## config.mk

```make
export PLATFORM = ihp-sg13g2
export DESIGN_NAME = xalu_nibble_seq
export DESIGN_NICKNAME = d
export VERILOG_FILES = /design/src/rtl/xalu_pkg.sv /design/src/rtl/xalu_nibble_seq.sv
export SDC_FILE = /design/constraint.sdc
export NUM_CORES = 1
export LEC_CHECK = 0
export ABC_AREA = 1
export BUFFER_PORTS_ARGS = -buffer_cell sg13g2_buf_2
export CAP_MARGIN = 20
export CORE_MARGIN = 17
export CORE_UTILIZATION = 56
export CTS_CLUSTER_DIAMETER = 60
export DETAILED_ROUTE_END_ITERATION = 16
export PLACE_DENSITY = 0.95
export SKIP_CTS_REPAIR_TIMING = 1
export SLEW_MARGIN = 20
export SYNTH_ARGS = -nofsm -noshare
export SYNTH_HDL_FRONTEND = slang
export SYNTH_SLANG_ARGS = --single-unit
```

## constraint.sdc

```tcl
create_clock -name clk -period 1.9 [get_ports clk]
set_input_delay 0.475 -clock clk [delete_from_list [all_inputs] [get_ports clk]]
set_output_delay 0.475 -clock clk [all_outputs]
set_load 0.005 [all_outputs]
```

## src/rtl/xalu_pkg.sv

```systemverilog
// Shared definitions for the nibble sequencer: function codes, FSM state type
// and the pass-order helper.
package xalu_pkg;

    localparam logic [2:0] FN_ADD   = 3'd0;
    localparam logic [2:0] FN_AND   = 3'd1;
    localparam logic [2:0] FN_OR    = 3'd2;
    localparam logic [2:0] FN_XOR   = 3'd3;
    localparam logic [2:0] FN_PASSA = 3'd4;
    localparam logic [2:0] FN_PASSB = 3'd5;
    localparam logic [2:0] FN_SHR   = 3'd6;
    localparam logic [2:0] FN_SHL   = 3'd7;

    typedef enum logic [1:0] {
        IDLE = 2'd0,
        P1   = 2'd1,
        P2   = 2'd2,
        DONE = 2'd3
    } xseq_state_t;

    // High nibble goes first for right shifts so the shift bit ripples downward.
    function automatic logic hi_pass(input xseq_state_t st, input logic [2:0] fn);
        logic hi;
        case (st)
            P1:      hi = (fn == FN_SHR);
            P2:      hi = (fn != FN_SHR);
            default: hi = 1'b0;
        endcase
        return hi;
    endfunction

endpackage

```

## src/rtl/xalu_nibble_seq.sv

```systemverilog
// Two-pass 8-bit sequencer around a 4-bit ALU slice.
// Optional XALU_SEQ_ACC_EN adds acc_sel to feed the previous result back as operand A.
module xalu_nibble_seq
    import xalu_pkg::*;
(
    input  logic       clk,
    input  logic       rst_n,
    input  logic       start,
    input  logic [7:0] op_a,
    input  logic [7:0] op_b,
    input  logic [2:0] func,
    input  logic       cin,
    input  logic       com,
`ifdef XALU_SEQ_ACC_EN
    input  logic       acc_sel,
`endif
    output logic       busy,
    output logic       done,
    output logic [7:0] result,
    output logic       cout,
    output logic       zero,
    output logic       equ,
    output logic [3:0] alu_a,
    output logic [3:0] alu_b,
    output logic [2:0] alu_f,
    output logic       alu_ci_left,
    output logic       alu_ci_right,
    output logic       alu_com,
    input  logic [3:0] alu_d,
    input  logic       alu_co_left,
    input  logic       alu_co_right,
    input  logic       alu_equ
);

    xseq_state_t state_r, next_state_s;

    logic [7:0] a_r, b_r, result_r, res_s, op_a_sel_s;
    logic [3:0] nib_r;
    logic [2:0] func_r;
    logic       cin_r, com_r, link_r, equ_p1_r;
    logic       cout_r, zero_r, equ_r, busy_r, done_r;
    logic       hi_s, chain_s, carry_out_s;

`ifdef XALU_SEQ_ACC_EN
    assign op_a_sel_s = acc_sel ? result_r : op_a;
`else
    assign op_a_sel_s = op_a;
`endif

    // Next-state logic: only IDLE waits on start, the rest walk forward.
    always_comb begin
        next_state_s = state_r;
        case (state_r)
            IDLE: begin
                if (start) begin
                    next_state_s = P1;
                end else begin
                    next_state_s = IDLE;
                end
            end
            P1:      next_state_s = P2;
            P2:      next_state_s = DONE;
            DONE:    next_state_s = IDLE;
            default: next_state_s = IDLE;
        endcase
    end

    // State register with registered busy/done decoded from the next state.
    always_ff @(posedge clk or negedge rst_n) begin
        if (!rst_n) begin
            state_r <= IDLE;
            busy_r  <= 1'b0;
            done_r  <= 1'b0;
        end else begin
            state_r <= next_state_s;
            busy_r  <= (next_state_s == P1) || (next_state_s == P2);
            done_r  <= (next_state_s == DONE);
        end
    end

    // Slice drive: nibble select plus carry-in routing for the active pass.
    always_comb begin
        alu_a        = 4'h0;
        alu_b        = 4'h0;
        alu_f        = 3'd0;
        alu_com      = 1'b0;
        alu_ci_left  = 1'b0;
        alu_ci_right = 1'b0;
        hi_s         = hi_pass(state_r, func_r);
        chain_s      = (state_r == P1) ? cin_r : link_r;
        if ((state_r == P1) || (state_r == P2)) begin
            alu_a   = hi_s ? a_r[7:4] : a_r[3:0];
            alu_b   = hi_s ? b_r[7:4] : b_r[3:0];
            alu_f   = func_r;
            alu_com = com_r;
            case (func_r)
                FN_ADD, FN_SHL: alu_ci_right = chain_s;
                FN_SHR:         alu_ci_left  = chain_s;
                default:        alu_ci_left  = 1'b0;
            endcase
        end else begin
            alu_a = 4'h0;
            alu_b = 4'h0;
        end
    end

    // Carry leaving the slice and the assembled result for the closing pass.
    always_comb begin
        case (func_r)
            FN_ADD, FN_SHL: carry_out_s = alu_co_left;
            FN_SHR:         carry_out_s = alu_co_right;
            default:        carry_out_s = 1'b0;
        endcase
        if (func_r == FN_SHR) begin
            res_s = {nib_r, alu_d};
        end else begin
            res_s = {alu_d, nib_r};
        end
    end

    // Operand latch, per-pass capture and result/flag update at the end of P2.
    always_ff @(posedge clk or negedge rst_n) begin
        if (!rst_n) begin
            a_r      <= 8'h00;
            b_r      <= 8'h00;
            func_r   <= FN_ADD;
            cin_r    <= 1'b0;
            com_r    <= 1'b0;
            nib_r    <= 4'h0;
            link_r   <= 1'b0;
            equ_p1_r <= 1'b0;
            result_r <= 8'h00;
            cout_r   <= 1'b0;
            zero_r   <= 1'b1;
            equ_r    <= 1'b0;
        end else begin
            case (state_r)
                IDLE: begin
                    if (start) begin
                        a_r    <= op_a_sel_s;
                        b_r    <= op_b;
                        func_r <= func;
                        cin_r  <= cin;
                        com_r  <= com;
                    end
                end
                P1: begin
                    nib_r    <= alu_d;
                    link_r   <= carry_out_s;
                    equ_p1_r <= alu_equ;
                end
                P2: begin
                    result_r <= res_s;
                    cout_r   <= carry_out_s;
                    zero_r   <= (res_s == 8'h00);
                    equ_r    <= equ_p1_r & alu_equ;
                end
                default: begin
                    nib_r <= nib_r;
                end
            endcase
        end
    end

    assign busy   = busy_r;
    assign done   = done_r;
    assign result = result_r;
    assign cout   = cout_r;
    assign zero   = zero_r;
    assign equ    = equ_r;

endmodule
```

Word-level counts from Yosys, hierarchy flattened --
Index checks and enable logic that the tools add are counted.
Word-level totals: bits in registers 42, input port bits 31, output and inout port bits 27, word-level logic and storage cells 48
Cells by class: eq/ne operators 9, mux-type cells 16, bitwise gates (word level) 1, reduce and logical (&&, ||, !) cells 7
Operators with widths (number):
- 4-bit two-way mux | 4
- 2-bit equality test (second input constant) | 4
- 8-bit logical NOT | 1
- 8-bit two-way mux | 1
- 2-bit case mux with 4 select lines | 1
- 1-bit two-way mux | 7
- 3-bit equality test (second input constant) | 2
- 2-bit by 1-bit equality test with 1-bit output (second input constant) | 2
- 1-bit case mux with 2 select lines | 2
- 3-bit logical NOT | 1
- 3-bit two-way mux | 1
- 3-bit != test (second input constant) | 1
- 2-bit logical NOT | 1
- 1-bit logical OR | 2
- 2-bit AND reduction | 1
- 2-bit OR reduction | 1
- 1-bit bitwise AND | 1

Longest topological paths before layout --
Gate-level depths: netlist of the first run.
depth after elaboration 4, depth in mapped cells 8

Worst setup path after synthesis of the first run --
No wires, ideal clock.
path type register -> output, from register func_r[2], to output port alu_a[1], arrival 0.769 ns, data required time 1.425 ns, path slack 0.656 ns, cell stages (with the launch flop) 7, cells stage by stage dfrbpq_1 > nand3_1 > buf_4 > nand2_2 > nand2_2 > buf_8 > o21ai_1
On the way: cells in the longest elaborated chain, start to end 4, elaborated cells between the ends (all ways) 5
RTL lines:
- from (decl) | RTL line xalu_nibble_seq.sv:39 | logic [2:0] func_r;
- from (signal assigned) | RTL line xalu_nibble_seq.sv:142 | func_r <= func;
- 3-bit != test / 3-bit equality test (equally long branches) | RTL line xalu_pkg.sv:26, xalu_pkg.sv:25
- 1-bit case mux with 2 select lines * | RTL line xalu_pkg.sv:24 | case (st)
- 4-bit two-way mux * | RTL line xalu_nibble_seq.sv:92 | alu_a = hi_s ? a_r[7:4] : a_r[3:0];
- 4-bit two-way mux * | RTL line xalu_nibble_seq.sv:91 | if ((state_r == P1) || (state_r == P2)) begin
- to (decl) | RTL line xalu_nibble_seq.sv:23 | output logic [3:0] alu_a,
Mark *: on every way between the ends. The rest lies on a longest branch, timed or not.

Final worst setup path of the first run --
from register func_r[1], to output port alu_a[0]
The elaborated chain is that of the path after synthesis.

==> results of run 1 <==
==> worst reg2reg max path: stages (launching register included) <==
cell and delay (ns):
dfrbpq_1 0.21, inv_2 0.05, nor2_2 0.08, buf_1 0.18, inv_2 0.09, buf_1 0.15, buf_1 0.14, a21oi_1 0.09
a22oi_1 0.06
==> metrics by stage <==
stage	hold slack (ns)	cell area, µm²
floorplan	0.2627	3440
global placement	0.2726	4023
detailed placement	0.2872	4023
CTS	0.3003	4186
global route	0.3190	4186
finish	0.2993	4186
==> sequential cells by signal, indices dropped and copies added, names as in the netlist, 2 cells and up <==
signal,cells
a_r,8
b_r,8
func_r,3
nib_r,4
result,8
state_r,2
==> cell type report <==
class	instances	area, µm²	area share
Clock buffer	9	130.6	0.03121
Inverter	18	112.5	0.02687
Timing Repair Buffer	76	655.0	0.1565
Multi-Input combinational cell	112	1198	0.2861
Sequential cell	42	2058	0.4915
Clock inverter	6	32.66	0.007802
==> cell usage in the layout, fill, tap and decap left out, drive strengths merged <==
cell type	count
a21oi	10
a22oi	10
and3	1
buf	85
dfrbpq	42
inv	24
mux2	25
nand2	39
nand3	4
nor2	9
nor2b	4
nor4	1
o21ai	9
==> logic make-up (layout without fill, tap and decap cells) <==
logic type	count (synthesis)	in the layout	share of synthesized area
simple gates	58	58	0.1345
flops	42	42	0.5982
compound gates	29	29	0.08165
mux	25	25	0.1319
buf+inv	24	109	0.05380
==> power breakdown <==
group          internal, mW  switching (mW)  total [mW]
combinational         0.543           0.506        1.05
clock                 0.183           0.197       0.381
sequential             1.77           0.165        1.94
==> synthesized netlist by cell type (2+ instances only) <==
cell | instances | area (µm²)
nor2b_1 | 4 | 36.29
nand2_2 | 2 | 21.77
nor2_2 | 3 | 32.66
nand2_1 | 37 | 268.5
buf_2 | 3 | 27.22
a22oi_1 | 10 | 108.5
dfrbpq_1 | 42 | 2058
o21ai_1 | 9 | 81.65
inv_2 | 5 | 36.29
nor2_1 | 6 | 43.55
mux2_1 | 25 | 453.6
nand3_1 | 4 | 36.29
inv_1 | 12 | 65.32
a21oi_1 | 10 | 90.72
==> worst max-delay path by stage <==
| stage | startpoint | to | slack, ns | cells past startpoint |
|---|---|---|---|---|
| after floorplan | func_r[2] | alu_a[1] | 0.66 | 6 |
| after global placement | func_r[1] | alu_a[0] | 0.43 | 8 |
| after detailed placement | func_r[1] | alu_b[2] | 0.36 | 8 |
| after CTS | func_r[1] | alu_b[2] | 0.11 | 8 |
| after global routing | func_r[1] | alu_a[1] | 0.001 | 8 |
| final | func_r[1] | alu_a[0] | 0.11 | 8 |
==> layer usage <==
layer   GRT usage  vias up  share of wire
Metal1          -      794              -
Metal3     0.1173       21           0.45
Metal4          0        0          0.015
Metal2     0.1886      634           0.53
Metal5          0        -              0
==> impl_results.md, run 1 <==
* Status: finished, final reports clean
* Wl on Metal2 at 3346 µm
* Gpl congestion at 0.5419
* Die ar. at 0.01263 mm²
* First-pass GRT wire length at 10040 µm
* Vias at 1449
* CTS Sinks at 42
* Post-Place Setup Slack at 0.3613 ns
* Cells after synthesis at 178
* Crit path capture type: primary output
* Largest net degree at the start of global routing at 9
* Final hold violation count at 0
* Area of the mapped netlist at 0.003440 mm²
* Worst path cell trace: nand3_1 -> inv_2 -> nand2_1 -> nand2_2 -> buf_1 -> nand2_1 -> o21ai_1 -> buf_2
* WP data arrival at 1.31 ns
* Final Skew at 0.004185 ns
* Post-Route WL at 6266 µm
* Tap cell count at 0
* Sum Neg Setup Slack at 0 ns
* Worst-margin pin slew at 0.2930 ns
* Period utilization at 0.9407
* Worst Hold Class: flip-flop to flip-flop
* #FFs+latches synth at 42
* CTS tree: built
* Top-Level Pins at 58
* Max-fanout violation count at 0
* Clock latency at the later pin of the worst-skew pair at 0.22 ns
* CTS Buf Count at 9
* DP HPWL at 5041 µm
* Clock tree buffer depth at 2
* Metal3 WL at 2828 µm
* Critical Path Source Type: flip-flop
* Pre-antenna DRT Iters at 4
* Diode count at 0
* Setup Viol. Count Final at 0
* Share of cells above drive strength 1 at 0.2928
* Starting Density at 0.5852
* Max frequency at 559.5 MHz
* Initial antenna violation count at 0
* Unrepaired setup endpoints after global routing: no
* Vias in the first global route at 1545
* GRT Resource Usage Total at 0.07429
* Max FO, Critical Path at 8
* Pleak at 138.5 nW
* Register area share after synthesis at 0.5982
* Synth warn at 1
* Reg-to-reg startpoint: state_r[1]
* Min-Delay Startpoint: state_r[0]
* Antenna-violating nets left at 0
* Layout Cells excl Fill at 263
* Max-cap violation count at 0
* Fin crit period at 1.787 ns
* Syn Area/Cell at 19.33 µm²
* Iteration-0 DRC Markers at 109
* Top FF cell, synth: dfrbpq_1
* WS Path Type: flip-flop to primary output
* Fin nets at 290
* Avg WL per Cell at 23.83 µm
* Clock Tree Root: buf_4
* Critical Path RT at 1.42 ns
* Synth unique cells at 20
* R2R Setup Slk at 0.73 ns
* Setup WS post-layout at 0.1126 ns
* Chip Width at 112.4 µm
* Die height at 112.4 µm
* Layout Area Growth over Synthesis at 21.68%
* Worst hold path cell count at 1
* Largest stage delay, worst path at 0.23 ns
* Max VDD drop at 5.278 mV
* Hold Path Sink: state_r[0]
* Final Total Pwr at 3.369 mW
* Remaining Overflow, GRT at 0
* DRC Markers at 0
* Vias per cell at 5.510
* Worst Path Buf+Inv at 3
* Reg clk slew, reported paths at 0.04 ns
* H-tree depth at 3
* PwrDens at 804.9 mW/mm²
* Most used cell, CP: nand2_1
* Row count at 20
* Fill cells at 247
* Top delay family on crit path: simple AND/OR/NAND/NOR gates
* Max-slew headroom at 0.8831
* Crit-path slowest cell: dfrbpq_1
* R2R depth at 8
* Cells after DPL at 248
* Slew Limit Fails at 0
* Final Core Density at 0.7120
* WL Metal4 at 92 µm
* Core area at 0.005879 mm²
* FF-to-FF End: result[3]
* Port bufs at 57
* Post-Syn Nets at 209
No activity file was read; power rests on OpenSTA's default activity.
==> run 2, diff against run 1 <==
--- a/config.mk
+++ b/config.mk
@@ -9,12 +9,12 @@
 export BUFFER_PORTS_ARGS = -buffer_cell sg13g2_buf_2
 export CAP_MARGIN = 20
 export CORE_MARGIN = 17
-export CORE_UTILIZATION = 56
+export CORE_UTILIZATION = 47
 export CTS_CLUSTER_DIAMETER = 60
+export CTS_CLUSTER_SIZE = 5
 export DETAILED_ROUTE_END_ITERATION = 16
-export PLACE_DENSITY = 0.95
+export PLACE_DENSITY = 0.87
 export SKIP_CTS_REPAIR_TIMING = 1
-export SLEW_MARGIN = 20
 export SYNTH_ARGS = -nofsm -noshare
 export SYNTH_HDL_FRONTEND = slang
 export SYNTH_SLANG_ARGS = --single-unit
==> constraint.sdc (replaced) <==
create_clock -name clk -period 1.6 [get_ports clk]
set_input_delay 0.4 -clock clk [delete_from_list [all_inputs] [get_ports clk]]
set_output_delay 0.4 -clock clk [all_outputs]
set_load 0.005 [all_outputs]
==> impl_results.md, run 2 (same netlist as run 1, synthesis figures left out) <==
* Layout Cells excl Fill at 265 (was 263)
* CTS Sinks at 42 (unchanged)
* Reg-to-reg startpoint: state_r[1] (unchanged)
* Final hold violation count at 0 (unchanged)
* Crit path capture type: primary output (unchanged)
* Clock Tree Root: buf_4 (unchanged)
* Fill cells at 375 (was 247)
* Clock latency at the later pin of the worst-skew pair at 0.22 ns (about the same)
* Worst Hold Class: flip-flop to flip-flop (unchanged)
* WP data arrival at 1.11 ns (was 1.31 ns)
* Row count at 22 (was 20)
* Pre-antenna DRT Iters at 4 (unchanged)
* Port bufs at 57 (unchanged)
* Most common cell after layout, fill and taps aside: buf_2 (unchanged)
* Iteration-0 DRC Markers at 97 (was 109)
* Max-fanout violation count at 0 (unchanged)
* Core area at 0.007065 mm² (was 0.005879 mm²)
* GRT Resource Usage Total at 0.06298 (was 0.07429)
* Slew Limit Fails at 0 (unchanged)
* Comb pwr share at 0.316 (was 0.311)
* Pleak at 203.0 nW (was 138.5 nW)
* Initial antenna violation count at 0 (unchanged)
* Switching Fraction at 0.2528 (was 0.2576)
* DP HPWL at 5048 µm (was 5041 µm)
* Layout Area Growth over Synthesis at 23.05% (was 21.68%)
* Internal cell power at 3.013 mW (was 2.501 mW)
* Min-Delay Startpoint: state_r[0] (unchanged)
* WS Path Type: flip-flop to primary output (unchanged)
* Max frequency at 660.9 MHz
* Unrepaired setup endpoints after global routing: yes (was no)
* Worst-margin pin slew at 0.2241 ns (was 0.2930 ns)
* Remaining Overflow, GRT at 0 (unchanged)
* Top-Level Pins at 58 (unchanged)
* Crit-path slowest cell: dfrbpq_2 (was dfrbpq_1)
* CTS Buf Count at 9 (unchanged)
* Max VDD drop at 10.06 mV (was 5.278 mV)
* Final Skew at 0.002782 ns (was 0.004185 ns)
* Top delay family on crit path: buffers and inverters (was simple AND/OR/NAND/NOR gates)
* Period utilization at 0.9457
* Die ar. at 0.01429 mm² (was 0.01263 mm²)
* Clock tree buffer depth at 2 (unchanged)
* Avg WL per Cell at 23.60 µm (was 23.83 µm)
* CP startpoint: func_r[0] (was func_r[1])
* Worst path cell trace: inv_4 -> nand3_1 -> buf_4 -> buf_1 -> nand2_2 -> nand2_2 -> buf_4 -> o21ai_1 -> buf_2 (was nand3_1 -> inv_2 -> nand2_1 -> nand2_2 -> buf_1 -> nand2_1 -> o21ai_1 -> buf_2)
* Reg clk slew, reported paths at 0.04 ns (about the same)
* Worst Path Buf+Inv at 5 (was 3)
* Fin crit period at 1.513 ns
* Clk pwr share at 0.112 (was 0.113)
* Critical Path RT at 1.20 ns (was 1.42 ns)
* Cells after DPL at 247 (was 248)
* Commonest non-fill, non-tap cells in the layout: buf_2, dfrbpq_1, nand2_1 (unchanged)
* Vias at 1466 (was 1449)
* PwrDens at 952.6 mW/mm² (was 804.9 mW/mm²)
* H-tree depth at 3 (unchanged)
* Vias per cell at 5.532 (was 5.510)
* Chip Width at 119.6 µm (was 112.4 µm)
* Fin nets at 292 (was 290)
* Max-slew headroom at 0.9106 (was 0.8831)
* First-pass GRT wire length at 9813 µm (was 10040 µm)
* Die height at 119.6 µm (was 112.4 µm)
* Seq pwr share at 0.572 (was 0.576)
* Diode count at 0 (unchanged)
* CTS tree: built (unchanged)
* Max FO, Critical Path at 8 (unchanged)
* Sw Pwr at 1.020 mW (was 0.8679 mW)
* Critical Path Source Type: flip-flop (unchanged)
* Status: finished, final reports clean (unchanged)
* DRC Markers at 0 (unchanged)
* Share of cells above drive strength 1 at 0.3245 (was 0.2928)
* Largest stage delay, worst path at 0.20 ns (was 0.23 ns)
* Setup WS post-layout at 0.08682 ns (was 0.1126 ns)
* Setup Viol. Count Final at 0 (unchanged)
* Gpl congestion at 0.5311 (was 0.5419)
* Vias in the first global route at 1624 (was 1545)
* Antenna-violating nets left at 0 (unchanged)
* Post-Route WL at 6254 µm (was 6266 µm)
* Largest net degree at the start of global routing at 9 (unchanged)
* Starting Density at 0.4869 (was 0.5852)
* Tap cell count at 0 (unchanged)
* Post-Place Setup Slack at 0.1619 ns (was 0.3613 ns)
* Max-cap violation count at 0 (unchanged)
-- run 2: cell count changes in the layout (fill, tap and decap cells not counted) --
cell,change
buf_4,+3
dfrbpq_1,-3
dfrbpq_2,+3
buf_2,+3
buf_1,-4
-- run 2: final cells by class --
type / count / area, µm² / share of cell area
flip-flops and latches: 42 / 2063 / 0.4874
multi-input cells: 112 / 1198 / 0.2829
repair buffers: 78 / 696.7 / 0.1646
clock buffers: 9 / 130.6 / 0.03086
inverters: 18 / 112.5 / 0.02658
clock inverters: 6 / 32.66 / 0.007715
-- run 2: worst paths after layout --
kind	to	depth (start not counted)	slack, ns
max	alu_a[3]	9	0.09
min	state_r[0]	1	0.29
max reg2reg	result[2]	7	0.58
min reg2reg	state_r[0]	1	0.29
max in group asynchronous	com_r	3	0.83
min in group asynchronous	result[4]	1	0.40
-- run 2: power groups by stage --
| stage | logic (mW) | clock network [mW] | registers, mW |
|---|---|---|---|
| 2_1_floorplan | 0.783 | 0 | 2.27 |
| 3_3_place_gp | 1.22 | 0 | 2.31 |
| 3_5_place_dp | 1.25 | 0 | 2.32 |
| 4_1_cts | 1.25 | 0.465 | 2.31 |
| 5_1_grt | 1.43 | 0.502 | 2.36 |
| 6_report | 1.27 | 0.451 | 2.31 |
-- run 2: layer usage --
| layer | vias up | wire length, µm | global-route usage |
|---|---|---|---|
| Metal1 | 796 | - | - |
| Metal5 | - | 0 | 0 |
| Metal4 | 0 | 131 | 0 |
| Metal2 | 639 | 3086 | 0.1458 |
| Metal3 | 31 | 3036 | 0.1100 |
-- run 2: through the flow --
stage	TNS [ns]	utilization	hold WS, ns	power [mW]	area, µm²
floorplan	0	-	0.2627	3.051	3440
global placement	0	0.5688	0.2745	3.524	4019
detailed placement	0	0.5688	0.2788	3.566	4019
CTS	-0.6598	0.5919	0.2914	4.021	4182
global route	-0.03892	0.5991	0.3035	4.289	4233
finish	0	0.5991	0.2890	4.032	4233
==> run 3, diff against run 2 <==
--- a/config.mk
+++ b/config.mk
@@ -6,14 +6,15 @@
 export NUM_CORES = 1
 export LEC_CHECK = 0
 export ABC_AREA = 1
-export BUFFER_PORTS_ARGS = -buffer_cell sg13g2_buf_2
 export CAP_MARGIN = 20
 export CORE_MARGIN = 17
-export CORE_UTILIZATION = 47
+export CORE_UTILIZATION = 55
 export CTS_CLUSTER_DIAMETER = 60
 export CTS_CLUSTER_SIZE = 5
 export DETAILED_ROUTE_END_ITERATION = 16
+export DONT_BUFFER_PORTS = 1
 export PLACE_DENSITY = 0.87
+export RECOVER_POWER = 100
 export SKIP_CTS_REPAIR_TIMING = 1
 export SYNTH_ARGS = -nofsm -noshare
 export SYNTH_HDL_FRONTEND = slang
==> impl_results.md, run 3 (same netlist as run 1, synthesis figures left out) <==
* GRT Resource Usage Total at 0.06895 (was 0.06298)
* Commonest non-fill, non-tap cells in the layout: dfrbpq_1, nand2_1, mux2_1 (was buf_2, dfrbpq_1, nand2_1)
* Switching Fraction at 0.2554 (was 0.2528)
* H-tree depth at 3 (unchanged)
* Critical Path Source Type: flip-flop (unchanged)
* Slew Limit Fails at 0 (unchanged)
* Die ar. at 0.01279 mm² (was 0.01429 mm²)
* Worst Hold Class: input port to asynchronous set/reset pin (was flip-flop to flip-flop)
* Internal cell power at 2.792 mW (was 3.013 mW)
* Period utilization at 0.9370 (was 0.9457)
* Status: finished, final reports clean (unchanged)
* PwrDens at 1027 mW/mm² (was 952.6 mW/mm²)
* Final Skew at 0.005220 ns (was 0.002782 ns)
* Post-Route WL at 5910 µm (was 6254 µm)
* Clk pwr share at 0.121 (was 0.112)
* Pre-antenna DRT Iters at 5 (was 4)
* CTS Sinks at 42 (unchanged)
* Layout Area Growth over Synthesis at 6.118% (was 23.05%)
* Row count at 20 (was 22)
* Top-Level Pins at 58 (unchanged)
* Max VDD drop at 5.656 mV (was 10.06 mV)
* Post-place instance area at 0.003455 mm² (was 0.004019 mm²)
* Remaining Overflow, GRT at 0 (unchanged)
* Pleak at 160.7 nW (was 203.0 nW)
* Vias per cell at 6.248 (was 5.532)
* Vias at 1262 (was 1466)
* Setup Viol. Count Final at 0 (unchanged)
* WS Path Type: flip-flop to primary output (unchanged)
* Unrepaired setup endpoints after global routing: no (was yes)
* Max frequency at 667.0 MHz (was 660.9 MHz)
* Max-fanout violation count at 0 (unchanged)
* Largest net degree at the start of global routing at 43 (was 9)
* Starting Density at 0.5780 (was 0.4869)
* Max-cap violation count at 0 (unchanged)
* Clock Tree Root: buf_4 (unchanged)
* Worst-margin pin slew at 0.2190 ns (was 0.2241 ns)
* Sw Pwr at 0.9578 mW (was 1.020 mW)
* Fin nets at 229 (was 292)
* Seq pwr share at 0.620 (was 0.572)
* Max-slew headroom at 0.9127 (was 0.9106)
* Vias in the first global route at 1312 (was 1624)
* Reg clk slew, reported paths at 0.05 ns (was 0.04 ns)
* First-pass GRT wire length at 9223 µm (was 9813 µm)
* Gpl congestion at 0.5387 (was 0.5311)
* Clock latency at the later pin of the worst-skew pair at 0.23 ns (was 0.22 ns)
* Chip Width at 113.1 µm (was 119.6 µm)
* Share of cells above drive strength 1 at 0.1139 (was 0.3245)
* DP HPWL at 4597 µm (was 5048 µm)
* Avg WL per Cell at 29.26 µm (was 23.60 µm)
* Die height at 113.1 µm (was 119.6 µm)
* Final hold violation count at 0 (unchanged)
* Diode count at 0 (unchanged)
* Tap cell count at 0 (unchanged)
* Critical Path RT at 1.20 ns (about the same)
* Port bufs at 0 (was 57)
* Clock tree buffer depth at 2 (unchanged)
* Iteration-0 DRC Markers at 114 (was 97)
* Fin crit period at 1.499 ns (was 1.513 ns)
* DRC Markers at 0 (unchanged)
* Crit path capture type: primary output (unchanged)
* Comb pwr share at 0.259 (was 0.316)
* Most common cell after layout, fill and taps aside: dfrbpq_1 (was buf_2)
* WP data arrival at 1.10 ns (was 1.11 ns)
* Core area at 0.005951 mm² (was 0.007065 mm²)
* Max FO, Critical Path at 8 (unchanged)
* Initial antenna violation count at 0 (unchanged)
* Post-route design area at 0.003651 mm² (was 0.004233 mm²)
* Sum Neg Setup Slack at 0 ns (unchanged)
* CTS Buf Count at 9 (unchanged)
* CTS tree: built (unchanged)
* Antenna-violating nets left at 0 (unchanged)
run 3: cell types whose count changed in the layout (fill, tap and decap cells not counted):
cell,change
buf_2,-58
buf_4,-2
dfrbpq_1,+2
inv_1,+1
inv_2,-1
buf_1,-3
dfrbpq_2,-2
run 3: critical path, stage by stage (launching register included):
cell and delay [ns]:
dfrbpq_1 0.20, inv_2 0.05, nor2_2 0.08, nor2_2 0.09
inv_2 0.03, buf_1 0.17, nand2_1 0.08, o21ai_1 0.16
run 3: path summary, 6_finish.rpt:
path | start | endpoint | slack, ns | cells past startpoint
worst max-delay path | state_r[1] | alu_b[3] | 0.10 | 7
worst min-delay path | rst_n | b_r[3] | 0.27 | 0
worst max register to register | state_r[1] | result[6] | 0.54 | 7
worst min register to register | state_r[0] | state_r[0] | 0.30 | 1
max in group asynchronous | rst_n | equ_p1_r | 1.30 | 0
min in group clk | alu_d[2] | result[2] | 0.29 | 2
run 3: power groups by stage:
stage               clock network, mW  logic, mW  registers (mW)
finish                          0.454      0.970            2.33
global route                    0.512       1.09            2.37
CTS                             0.469      0.962            2.33
detailed placement                  0      0.964            2.34
floorplan                           0      0.783            2.27
global placement                    0      0.911            2.32
run 3: area by class of cell:
type / instances / area (µm²)
fill: 316 / 2301
timing repair buffer: 15 / 119.8
clock buffer: 9 / 130.6
multi-input combinational: 112 / 1198
sequential: 42 / 2059
clock inverter: 6 / 32.66
inverter: 18 / 110.7
run 3: layer usage:
| layer | GRT usage | vias to the layer above | share of wire | wire [µm] |
|---|---|---|---|---|
| Metal5 | 0 | - | 0 | 0 |
| Metal4 | 0 | 0 | 0.027 | 162 |
| Metal3 | 0.1040 | 22 | 0.45 | 2681 |
| Metal2 | 0.1810 | 570 | 0.52 | 3066 |
| Metal1 | - | 670 | - | - |
run 3: through the flow:
stage	hold WS [ns]	total power, mW	setup WS [ns]	util	instances
after CTS	0.2748	3.765	-0.01014	0.6079	199
final	0.2703	3.750	0.1008	0.6134	202
after detailed placement	0.2864	3.306	0.2581	0.5805	184
after global routing	0.2490	3.973	0.003953	0.6134	202
after global placement	0.2748	3.233	0.3522	0.5805	184
after floorplan	0.2627	3.051	0.4314	-	178
